## src/rtl/uart_rx_framed.sv

```systemverilog
// Parametrised UART receiver: majority-of-3 sampling, parity/framing flags,
// and a first-word-fall-through FIFO with valid/ready output and RTS.
module uart_rx_framed #(
  parameter int CLOCK_FREQ  = 50_000_000,
  parameter int BAUD_RATE   = 115_200,
  parameter int DATA_BITS   = 8,
  parameter int PARITY_MODE = 0,
  parameter int STOP_BITS   = 1,
  parameter int FIFO_DEPTH  = 4
) (
  input  logic                 sample_clock,
  input  logic                 reset,
  input  logic                 uart_rx,
  output logic                 uart_rts,
  output logic [DATA_BITS-1:0] rx_data,
  output logic                 rx_parity_err,
  output logic                 rx_frame_err,
  output logic                 rx_valid,
  input  logic                 rx_ready,
  output logic                 rx_overrun,
  output logic                 rx_busy
);

  localparam int DIVISOR = CLOCK_FREQ / BAUD_RATE;
  localparam int HALF    = DIVISOR / 2;
  localparam int CNT_W   = $clog2(DIVISOR);
  localparam int PTR_W   = $clog2(FIFO_DEPTH);
  localparam int CNT_F_W = PTR_W + 1;
  localparam int ENTRY_W = DATA_BITS + 2;

  generate
    if (DIVISOR < 8) begin : g_bad_divisor
      $error("uart_rx_framed: CLOCK_FREQ / BAUD_RATE must be at least 8");
    end
    if (DATA_BITS < 5 || DATA_BITS > 9) begin : g_bad_data_bits
      $error("uart_rx_framed: DATA_BITS must be 5..9");
    end
    if (PARITY_MODE < 0 || PARITY_MODE > 2) begin : g_bad_parity
      $error("uart_rx_framed: PARITY_MODE must be 0, 1 or 2");
    end
    if (STOP_BITS < 1 || STOP_BITS > 2) begin : g_bad_stop
      $error("uart_rx_framed: STOP_BITS must be 1 or 2");
    end
    if (FIFO_DEPTH < 2 || (1 << PTR_W) != FIFO_DEPTH) begin : g_bad_depth
      $error("uart_rx_framed: FIFO_DEPTH must be a power of two, at least 2");
    end
  endgenerate

  // IDLE wait edge | START check start bit | DATA shift bits | PARITY check
  // STOP check stop bits, push | WAIT_HIGH hold off until line returns high
  typedef enum logic [2:0] {
    ST_IDLE, ST_START, ST_DATA, ST_PARITY, ST_STOP, ST_WAIT_HIGH
  } state_t;

  state_t state, state_next;

  logic                 sync_q1, s_rx, prev_rx;
  logic [CNT_W-1:0]     cnt;
  logic [3:0]           bit_idx;
  logic                 stop_idx;
  logic [DATA_BITS-1:0] shift_reg;
  logic                 samp0, samp1;
  logic                 parity_err_q, frame_err_q;

  logic fall_edge, at_s0, at_s1, decide, majority;
  logic last_data, last_stop, frame_err_now, parity_bad;
  logic push_req;

  always_ff @(posedge sample_clock or posedge reset) begin
    if (reset) begin
      sync_q1 <= 1'b1;
      s_rx    <= 1'b1;
      prev_rx <= 1'b1;
    end else begin
      sync_q1 <= uart_rx;
      s_rx    <= sync_q1;
      prev_rx <= s_rx;
    end
  end

  assign fall_edge     = prev_rx & ~s_rx;
  assign at_s0         = (cnt == CNT_W'(HALF - 1));
  assign at_s1         = (cnt == CNT_W'(HALF));
  assign decide        = (cnt == CNT_W'(HALF + 1));
  assign majority      = (samp0 & samp1) | (samp0 & s_rx) | (samp1 & s_rx);
  assign last_data     = (bit_idx == 4'(DATA_BITS - 1));
  assign last_stop     = (stop_idx == 1'(STOP_BITS - 1));
  assign frame_err_now = frame_err_q | ~majority;
  assign parity_bad    = (PARITY_MODE == 2) ? ~((^shift_reg) ^ majority)
                                            :  ((^shift_reg) ^ majority);

  always_ff @(posedge sample_clock or posedge reset) begin
    if (reset) state <= ST_IDLE;
    else       state <= state_next;
  end

  always_comb begin
    state_next = state;
    push_req   = 1'b0;
    case (state)
      ST_IDLE:   if (fall_edge) state_next = ST_START;
      ST_START:  if (decide) state_next = majority ? ST_IDLE : ST_DATA;
      ST_DATA:   if (decide && last_data)
                   state_next = (PARITY_MODE != 0) ? ST_PARITY : ST_STOP;
      ST_PARITY: if (decide) state_next = ST_STOP;
      ST_STOP: begin
        if (decide && last_stop) begin
          push_req   = 1'b1;
          state_next = frame_err_now ? ST_WAIT_HIGH : ST_IDLE;
        end
      end
      ST_WAIT_HIGH: if (s_rx) state_next = ST_IDLE;
      default:   state_next = ST_IDLE;
    endcase
  end

  // The bit counter free-runs through the whole frame so each decision lands
  // exactly one DIVISOR after the previous one.
  always_ff @(posedge sample_clock or posedge reset) begin
    if (reset) begin
      cnt          <= '0;
      bit_idx      <= '0;
      stop_idx     <= 1'b0;
      shift_reg    <= '0;
      samp0        <= 1'b1;
      samp1        <= 1'b1;
      parity_err_q <= 1'b0;
      frame_err_q  <= 1'b0;
    end else if (state == ST_IDLE) begin
      cnt          <= '0;
      bit_idx      <= '0;
      stop_idx     <= 1'b0;
      parity_err_q <= 1'b0;
      frame_err_q  <= 1'b0;
    end else begin
      cnt <= (cnt == CNT_W'(DIVISOR - 1)) ? '0 : cnt + CNT_W'(1);
      if (at_s0) samp0 <= s_rx;
      if (at_s1) samp1 <= s_rx;
      if (decide) begin
        case (state)
          ST_DATA: begin
            shift_reg <= {majority, shift_reg[DATA_BITS-1:1]};
            bit_idx   <= bit_idx + 4'd1;
          end
          ST_PARITY: parity_err_q <= parity_bad;
          ST_STOP: begin
            frame_err_q <= frame_err_now;
            stop_idx    <= stop_idx + 1'b1;
          end
          default: ;
        endcase
      end
    end
  end

  logic [ENTRY_W-1:0] mem [FIFO_DEPTH];
  logic [PTR_W-1:0]   wr_ptr, rd_ptr;
  logic [CNT_F_W-1:0] count;
  logic [ENTRY_W-1:0] push_entry, head;
  logic               full, pop, push_ok;

  assign push_entry = {frame_err_now, parity_err_q, shift_reg};
  assign full       = (count == CNT_F_W'(FIFO_DEPTH));
  assign rx_valid   = (count != '0);
  assign pop        = rx_valid & rx_ready;
  assign push_ok    = push_req & (~full | pop);
  assign rx_overrun = push_req & ~push_ok;
  assign rx_busy    = (state != ST_IDLE);

  // When full with a simultaneous pop, wr_ptr == rd_ptr: the head is read
  // combinationally this cycle before the slot is overwritten at the edge.
  always_ff @(posedge sample_clock) begin
    if (push_ok) mem[wr_ptr] <= push_entry;
  end

  always_ff @(posedge sample_clock or posedge reset) begin
    if (reset) begin
      wr_ptr   <= '0;
      rd_ptr   <= '0;
      count    <= '0;
      uart_rts <= 1'b0;
    end else begin
      if (push_ok) wr_ptr <= wr_ptr + PTR_W'(1);
      if (pop)     rd_ptr <= rd_ptr + PTR_W'(1);
      case ({push_ok, pop})
        2'b10:   count <= count + CNT_F_W'(1);
        2'b01:   count <= count - CNT_F_W'(1);
        default: count <= count;
      endcase
      uart_rts <= (count >= CNT_F_W'(FIFO_DEPTH - 1));
    end
  end

  assign head          = mem[rd_ptr];
  assign rx_data       = rx_valid ? head[DATA_BITS-1:0] : '0;
  assign rx_parity_err = rx_valid & head[DATA_BITS];
  assign rx_frame_err  = rx_valid & head[DATA_BITS+1];

endmodule

```

## config.mk

```make
export PLATFORM = asap7
export DESIGN_NAME = uart_rx_framed
export DESIGN_NICKNAME = d
export VERILOG_FILES = /design/src/rtl/uart_rx_framed.sv
export SDC_FILE = /design/constraint.sdc
export NUM_CORES = 1
export LEC_CHECK = 0
export BUFFER_PORTS_ARGS = -buffer_cell BUFx2_ASAP7_75t_R
export CORE_MARGIN = 1.5
export CORE_UTILIZATION = 57
export CORNER = TC
export DETAILED_ROUTE_END_ITERATION = 12
export GPL_ROUTABILITY_DRIVEN = 0
export GPL_TIMING_DRIVEN = 0
export PLACE_DENSITY = 0.82
export SETUP_SLACK_MARGIN = 10.0
export SYNTH_ARGS = -nofsm -noshare
export SYNTH_HDL_FRONTEND = slang
export SYNTH_SLANG_ARGS = --single-unit
```

## constraint.sdc

```tcl
# times in ps, capacitances in fF
create_clock -name sample_clock -period 345 [get_ports sample_clock]
set_input_delay 0 -clock sample_clock [delete_from_list [all_inputs] [get_ports sample_clock]]
set_output_delay 0 -clock sample_clock [all_outputs]
set_load 2 [all_outputs]
```

### Word level (Yosys, flattened, before mapping)

Memory sizes are Yosys's and may differ from the RTL's.
Cells that the tools add are included.

* flip-flop bits (word level): 40
* RAM bits: 40
* bits of input ports: 4
* output and inout port bits: 14
* word-level logic and storage cells: 111
* memories: 1

* add/sub/neg operators: 7
* magnitude comparators: 1
* equality and inequality tests: 19
* muxes and demuxes: 29
* bitwise operators: 20
* reduce and logical (&&, ||, !) cells: 18

Memory list
* mem: depth 4, bits a word 10, rd ports 1, clocked after memory_dff 0, write ports 1, RTL line 156 `logic [ENTRY_W-1:0] mem [FIFO_DEPTH];`

Operators with widths (number)
* equality test 9 x 8 -> 1 bit, second input constant: 3
* 2-to-1 mux 3 bit: 7
* 2-to-1 mux 9 bit: 2
* one-hot mux 3 bit (6 select lines): 1
* 2-to-1 mux 1 bit: 13
* 2-to-1 mux 4 bit: 3
* != test 2 bit, second input constant: 6
* AND reduction 2 bit: 5
* nonzero test 2 bit: 5
* adder 9 x 1 -> 9 bit, second input constant: 1
* AND 1 bit: 9
* equality test 3 bit, second input constant: 3
* equality test 9 bit, second input constant: 1
* 2-to-1 mux 8 bit: 1
* XOR reduction 8 bit: 1
* equality test 3 x 2 -> 1 bit, second input constant: 2
* NOT 1 bit: 6
* one-hot mux 3 bit (2 select lines): 1
* AND reduction 6 bit: 1
* nonzero test 3 bit: 2
* adder 2 x 1 -> 2 bit, second input constant: 2
* adder 4 x 1 -> 4 bit, second input constant: 1
* equality test 4 x 3 -> 1 bit, second input constant: 1
* OR 1 bit: 4
* other kinds (12): 13

### Longest topological paths before layout

Gate-level depths: netlist (run 1).

* depth after elaboration: 8
* depth in mapped cells: 10
* gate-level depth less buffers: 6

### Worst setup path before layout (run 1)

OpenSTA, ideal clock, no wires.

* path kind: reg-to-reg
* start point: register cnt[4]
* end point: memory mem[3][4] (netlist name)
* arrival: 286.9 ps
* slack: 40.6 ps
* stages on the path, launching flop included: 9
* buffers on the path: 3
* path through: DFFASRHQNx1 -> NOR2x2 -> AND5x1 -> AND4x1 -> BUFx6f -> AND3x1 -> BUFx6f -> BUFx12f -> OA21x2

* longest elaborated chain between the ends: 7

Ends and longest elaborated chain
* from (decl): RTL line 58 `logic [CNT_W-1:0] cnt;`
* from (signal assigned): RTL line 136 `cnt <= (cnt == CNT_W'(DIVISOR - 1)) ? '0 : cnt + CNT_W'(1);`
* equality test 9 x 8 -> 1 bit: RTL line 84 `assign decide = (cnt == CNT_W'(HALF + 1));`
* logical AND 1 bit: RTL line 107 `if (decide && last_stop) begin`
* 2-to-1 mux 1 bit: RTL line 107
* 2-to-1 mux 1 bit: RTL line 100 `case (state)`
* AND 1 bit: RTL line 166 `assign push_ok = push_req & (~full | pop);`
* 2-to-1 mux 1 bit: RTL line 173 `if (push_ok) mem[wr_ptr] <= push_entry;`
* 2-to-1 mux 1 bit (not written as such): RTL line 173
* to (decl): RTL line 156

No other way between the ends.

### Worst setup path in the final report (run 1)

* start point: register cnt[6]
* end point: memory mem[3][1] (netlist name)

Same word-level chain as after synthesis.

==> run_results.csv, run 1 <==
group,metric,value,unit
outcome,status,"finished, final reports clean",
yosys,avgSynthCellArea,0.138,µm²
clocking,clk-insertion-delay-late,66,ps
routing,num_vias,3884,
yosys,synth-seq-cells,80,
yosys,yosys.area.top_type_share,0.252,
routing,drc_errors,0,
timing,finalSetupViolCount,0,
clocking,h-tree-depth,3,
final_layout,utilization,0.670,
clocking,cts_max_path_buffers,2,
placement,io_buffer_count,16,
yosys,yosys_warnings,1,
power,p_leak,61.8,nW
grt,track_usage,0.0693,
power,pwr-share-comb,0.431,
grt,grt_pass1_wl,1650,µm
die,num_io_pins,18,
timing,whs,7.03,ps
grt,grt_start_max_net_pins,26,
placement,place_area,65.6,µm²
yosys,synthFlopType,"DFFHQNx1",
worst_hold_path,holdPathEnd,"rd_ptr[0]",
die,initial_utilization,0.588,
power,internal-power,0.489,mW
timing,tns,0,ps
power,clock_power_share,0.211,
placement,dpl.hpwl,710,µm
timing,max_freq,3060,MHz
worst_hold_path,hold_depth,5,
worst_hold_path,worstHoldStart,"rx_ready",
power,ir_worst_vdd,7.39,mV
routing,detail_route.iter0.violations,92,
job,cap_violations,0,
final_layout,regArea,26.8,µm²
critical_path,cp_max_fo,10,
yosys,synth_area_leaders,"DFFASRHQNx1 (25%), DFFHQNx1 (19%), NAND2x1 (8.1%)",
timing,finalHoldViolations,0,
timing,rsz0062_at_grt,"false",
yosys,synthDistinctLibCells,33,
power,seq_power_share,0.359,
timing,min_period_over_period,0.947,
final_layout,areaGrowthSynthToFinish,14.1,%
power,switching_share,0.358,
yosys,async_flop_share,0.500,
final_layout,largest_register_ffs,40,
critical_path,worstRegToRegCells,8,
routing,routed_wl,988,µm
critical_path,crit_arrival,381,ps
critical_path,r2r-end,"mem[3][1]",
yosys,syn_inst,437,
critical_path,cp-end-kind,"flip-flop",
timing,fin_worst_skew,7.37,ps
die,core-area,102,µm²
final_layout,design_area,68.7,µm²
die,die_w,13.3,µm
worst_hold_path,hold_class,"in -> reg",
critical_path,r2r_slack,18,ps
power,power_density,11100,nW/µm²
timing,max-slew-margin-rel,0.779,
routing,dr.pass1.iters,3,
final_layout,antenna_cells,0,
yosys,netlist_area,60.2,µm²
die,die_y,13.3,µm
routing,viasPerCell,6.44,
timing,finalWorstSetupSlack,18.4,ps
clocking,cts_tree,"built",
critical_path,criticalPathCategory,"reg -> reg",
placement,preCtsSetupSlack,16.3,ps
timing,worst_pin_slew,70.6,ps
yosys,yosysSeqAreaShare,0.445,
timing,drv_slew,0,
clocking,numCtsBuffers,9,
grt,grt_pass1_vias,3588,
routing,routedWlPerCell,1.64,µm
timing,layout_min_cycle_time,327,ps
die,fp.dieArea,176,µm²
final_layout,nFillCells,511,
critical_path,worstSetupStartpointType,"flip-flop",
power,power.switching,0.272,mW
final_layout,nets,528,
yosys,yosysTopAreaCell,"DFFASRHQNx1",
routing,drtAntennaViolNets,0,
final_layout,multi_input_area,28.4,µm²
final_layout,drive_gt1_frac,0.393,
critical_path,reg2reg_from,"cnt[6]",
die,rows,37,
clocking,clkTransAtPathRegs,39,ps
critical_path,worst-endpoint-required,399,ps
clocking,cts_root_buffer,"BUFx2",
clocking,cts_sinks,80,
grt,grt.overflow.total,0,
-- critical path, stage by stage (launching register included) --
cell and delay (ps):
DFFASRHQNx1 76, INVx1 18, AND4x1 48, AND4x1 44, BUFx6f 26, AND3x1 29
BUFx6f 24, BUFx12f 22, OA21x2 22
-- kinds of logic after synthesis --
logic type      count (synthesis)  synth area share
simple gates                  156             0.239
compound gates                103             0.185
flops                          80             0.445
buf+inv                        79            0.0820
xor+xnor                       17            0.0453
fa+ha+maj                       1           0.00218
other cells                     1          0.000726
-- cells in the mapped netlist (all sizes together) (4+ instances only) --
cell type / n
AOI21: 25
AND2: 39
XNOR2: 14
AND4: 7
AND3: 18
OR4: 4
NOR2: 7
OA21: 39
NAND2: 56
DFFASRHQN: 40
OR2: 4
DFFHQN: 40
OA211: 21
OR3: 12
INV: 48
AO21: 12
BUF: 31
NAND3: 4
-- per-layer routing --
layer	track usage	wire length, µm
M2	0.160	395
M3	0.143	504
M4	0.0133	70
M5	0.0205	19
M6	0	0
M7	0	0
-- cells in the final DEF, fill, tap and decap left out, drive strengths merged, types with 2 or more instances in the layout --
cell	synthesis	routed
AO32	2	2
DFFHQN	40	40
TIEHI	1	40
OR5	2	2
AND4	7	7
OAI21	2	2
BUF	31	81
AND3	18	18
OR2	4	4
NOR2	7	7
OR4	4	4
XOR2	3	3
AND2	39	39
XNOR2	14	14
AOI21	25	25
NAND2	56	56
OA211	21	21
NAND3	4	4
OA21	39	39
INV	48	51
AO21	12	12
AND5	3	3
DFFASRHQN	40	40
OR3	12	12
-- worst max path at each step --
stage / start / to / slack, ps / cells past startpoint
final: cnt[6] / mem[3][1] / 18 / 8
after global routing: cnt[6] / mem[3][5] / 10 / 8
after CTS: count[0] / mem[3][6] / 11 / 9
after global placement: count[0] / mem[3][7] / 22 / 9
after floorplan: cnt[4] / mem[3][4] / 41 / 8
after detailed placement: count[0] / mem[3][7] / 16 / 9
-- through the flow --
stage | instances | power, mW
6_report | 603 | 0.762
4_1_cts | 596 | 0.759
3_5_place_dp | 567 | 0.602
2_1_floorplan | 476 | 0.535
3_3_place_gp | 566 | 0.597
5_1_grt | 603 | 0.790
-- what timing repair did --
item	4_1_cts	5_1_grt
setup endpoints to repair	0	12
hold buffers	13	0
endpoints found under the hold margin	45	0
setup buffers	0	7
resized for setup	0	1
-- final cells by class --
| type | count | area share |
|---|---|---|
| tap | 74 | 0.0314 |
| sequential | 80 | 0.390 |
| clock inverter | 3 | 0.00318 |
| inverter | 48 | 0.0310 |
| multi-input combinational | 277 | 0.414 |
| clock buffer | 13 | 0.0191 |
| buffer | 31 | 0.0414 |
| tie | 40 | 0.0255 |
| timing repair buffer | 37 | 0.0443 |
-- power by group through the flow --
stage,Sequential (mW),Clock (mW),Combinational (mW)
final,0.273,0.160,0.328
after detailed placement,0.285,0,0.317
after global routing,0.275,0.171,0.344
after floorplan,0.283,0,0.252
after CTS,0.275,0.162,0.321
after global placement,0.285,0,0.312
No activity file was read; power rests on OpenSTA's default activity.
==> inputs of run 2 (changes only) <==
--- a/config.mk
+++ b/config.mk
@@ -6,7 +6,7 @@
 export NUM_CORES = 1
 export LEC_CHECK = 0
 export BUFFER_PORTS_ARGS = -buffer_cell BUFx2_ASAP7_75t_R
-export CORE_MARGIN = 1.5
+export CORE_MARGIN = 1
 export CORE_UTILIZATION = 57
 export CORNER = TC
 export DETAILED_ROUTE_END_ITERATION = 12
@@ -14,6 +14,7 @@
 export GPL_TIMING_DRIVEN = 0
 export PLACE_DENSITY = 0.82
 export SETUP_SLACK_MARGIN = 10.0
+export SKIP_LAST_GASP = 1
 export SYNTH_ARGS = -nofsm -noshare
 export SYNTH_HDL_FRONTEND = slang
 export SYNTH_SLANG_ARGS = --single-unit
==> run 2 against run 1 <==
Net effect:
- global-route usage up 1.6 points
- sequential power hardly changed
- power up 5.4%
- critical path depth unchanged
- clock skew decreased by 0.57 ps
==> run_results.csv, run 2 (same netlist as run 1, synthesis figures left out) <==
group,metric,value,unit
critical_path,cp.depth,8,
die,fp.dieArea,151,µm²
critical_path,worstSetupEndpoint,"mem[3][1]",
power,p_leak,63.2,nW
final_layout,largest_register_ffs,40,
clocking,clkTransAtPathRegs,40,ps
critical_path,critPathTopFamily,"simple AND/OR/NAND/NOR gates",
timing,max_freq,3040,MHz
die,rows,37,
job,cap_violations,0,
critical_path,crit_arrival,384,ps
timing,finalSetupViolCount,0,
final_layout,layout_commonest_cell,"BUFx2",
die,die_y,12.3,µm
critical_path,path_cells,"NOR2x2, AND5x1, AND4x1, BUFx6f, AND3x1, BUFx6f, BUFx12f, OA21x2",
power,power_density,11500,nW/µm²
routing,wl_m3,533,µm
final_layout,drive_gt1_frac,0.400,
final_layout,regArea,26.8,µm²
critical_path,cp-end-kind,"flip-flop",
final_layout,areaGrowthSynthToFinish,15.4,%
routing,m4_length,88,µm
final_layout,nFillCells,521,
routing,detail_route.iter0.violations,70,
critical_path,r2r-end,"mem[3][1]",
worst_hold_path,hold_class,"in -> async",
routing,routed_wl,1030,µm
critical_path,r2r_slack,16,ps
critical_path,worstSetupStartpointType,"flip-flop",
clocking,h-tree-depth,3,
final_layout,utilization,0.682,
die,die_w,12.3,µm
power,ir_worst_vdd,5.45,mV
routing,top_layer,"M5",
timing,fin_worst_skew,6.80,ps
timing,rsz0062_at_grt,"false",
die,initial_utilization,0.591,
critical_path,worstRegToRegCells,8,
clocking,cts_root_buffer,"BUFx2",
timing,drv_slew,0,
critical_path,path_buf_inv,3,
routing,num_vias,3997,
timing,finalHoldViolations,0,
timing,max-slew-margin-rel,0.766,
critical_path,worst-endpoint-required,400,ps
critical_path,reg2reg_from,"cnt[7]",
final_layout,antenna_cells,0,
critical_path,cp_slowest_cell,"DFFASRHQNx1",
final_layout,nets,532,
routing,drc_errors,0,
critical_path,critPathLaunch,"cnt[7]",
critical_path,slowest_delay,86,ps
placement,io_buffer_count,16,
clocking,clk-insertion-delay-late,67,ps
clocking,cts_sinks,80,
clocking,cts_max_path_buffers,2,
final_layout,multi_input_area,28.4,µm²
grt,track_usage,0.0854,
clocking,numCtsBuffers,9,
routing,wirelength_m2,391,µm
outcome,status,"finished, final reports clean",
grt,grt.overflow.total,0,
routing,viasPerCell,6.58,
timing,worst_pin_slew,74.7,ps
routing,dr.pass1.iters,3,
timing,tns,0,ps
critical_path,cp_max_fo,10,
routing,drtAntennaViolNets,0,
die,core-area,102,µm²
grt,grt_pass1_vias,3733,
critical_path,worst_path_most_repeated_cell,"BUFx6f",
grt,grt_pass1_wl,1690,µm
final_layout,final_cell_mix,"BUFx2 (58), NAND2x1 (56), INVx1 (46)",
routing,routedWlPerCell,1.70,µm
grt,grt_start_max_net_pins,25,
die,num_io_pins,18,
critical_path,criticalPathCategory,"reg -> reg",
placement,dpl.hpwl,717,µm
timing,layout_min_cycle_time,329,ps
clocking,cts_tree,"built",
timing,min_period_over_period,0.954,
-- run 2: cell count changes in the layout (fill, tap and decap cells not counted), sizes merged --
cell	previous run	this run
BUF	81	85
-- run 2: layout make-up --
cell class,instances,share of cell area
plain buffers,31,0.0409
clock buffers,13,0.0254
clock inverters,3,0.00315
inverters,48,0.0306
multi-input cells,277,0.409
flip-flops and latches,80,0.386
well taps,74,0.0310
tie cells,40,0.0252
repair buffers,41,0.0487
-- run 2: metrics by stage --
step	power, mW	instance area [µm²]	cells	hold slack (ps)	setup slack (ps)
6_report	0.803	69.5	607	12.0	16.0
5_1_grt	0.826	69.5	607	9.65	10.4
4_1_cts	0.793	68.5	596	1.43	12.1
3_5_place_dp	0.602	65.6	567	5.60	19.0
3_3_place_gp	0.597	65.3	566	5.48	22.8
2_1_floorplan	0.535	62.0	476	-10.4	40.6
-- run 2: report_power, final --
part	total [mW]	internal (mW)	switching, mW
registers	0.274	0.254	0.0198
logic	0.332	0.170	0.162
clock network	0.197	0.0974	0.0991
-- run 2: worst min path at each step --
stage / from / to / slack (ps) / depth (start not counted)
5_1_grt: reset / shift_reg[4] / 10 / 7
6_report: reset / shift_reg[4] / 12 / 7
3_3_place_gp: uart_rx / sync_q1 / 5 / 1
2_1_floorplan: uart_rx / sync_q1 / -10 / 0
3_5_place_dp: uart_rx / sync_q1 / 6 / 1
4_1_cts: rx_ready / rd_ptr[0] / 1 / 5
-- run 2: what timing repair did --
action / in CTS / in global routing
endpoints found under the hold margin: 46 / 1
gates resized for setup: 0 / 2
setup buffers: 0 / 10
hold buffers: 13 / 1
setup endpoints to repair: 0 / 20
-- run 2: routing by layer --
metal  vias to the layer above  global-route usage
M3                         211               0.182
M2                        2189               0.193
M1                        1579                   -
M5                           0              0.0192
M6                           0                   0
M7                           -                   0
M4                          18              0.0213
-- run 2: worst min-delay path: stages --
cell and delay (ps):
BUFx2 15, BUFx2 17, BUFx2 17, BUFx2 17, BUFx2 18, INVx2 9
BUFx16f 22
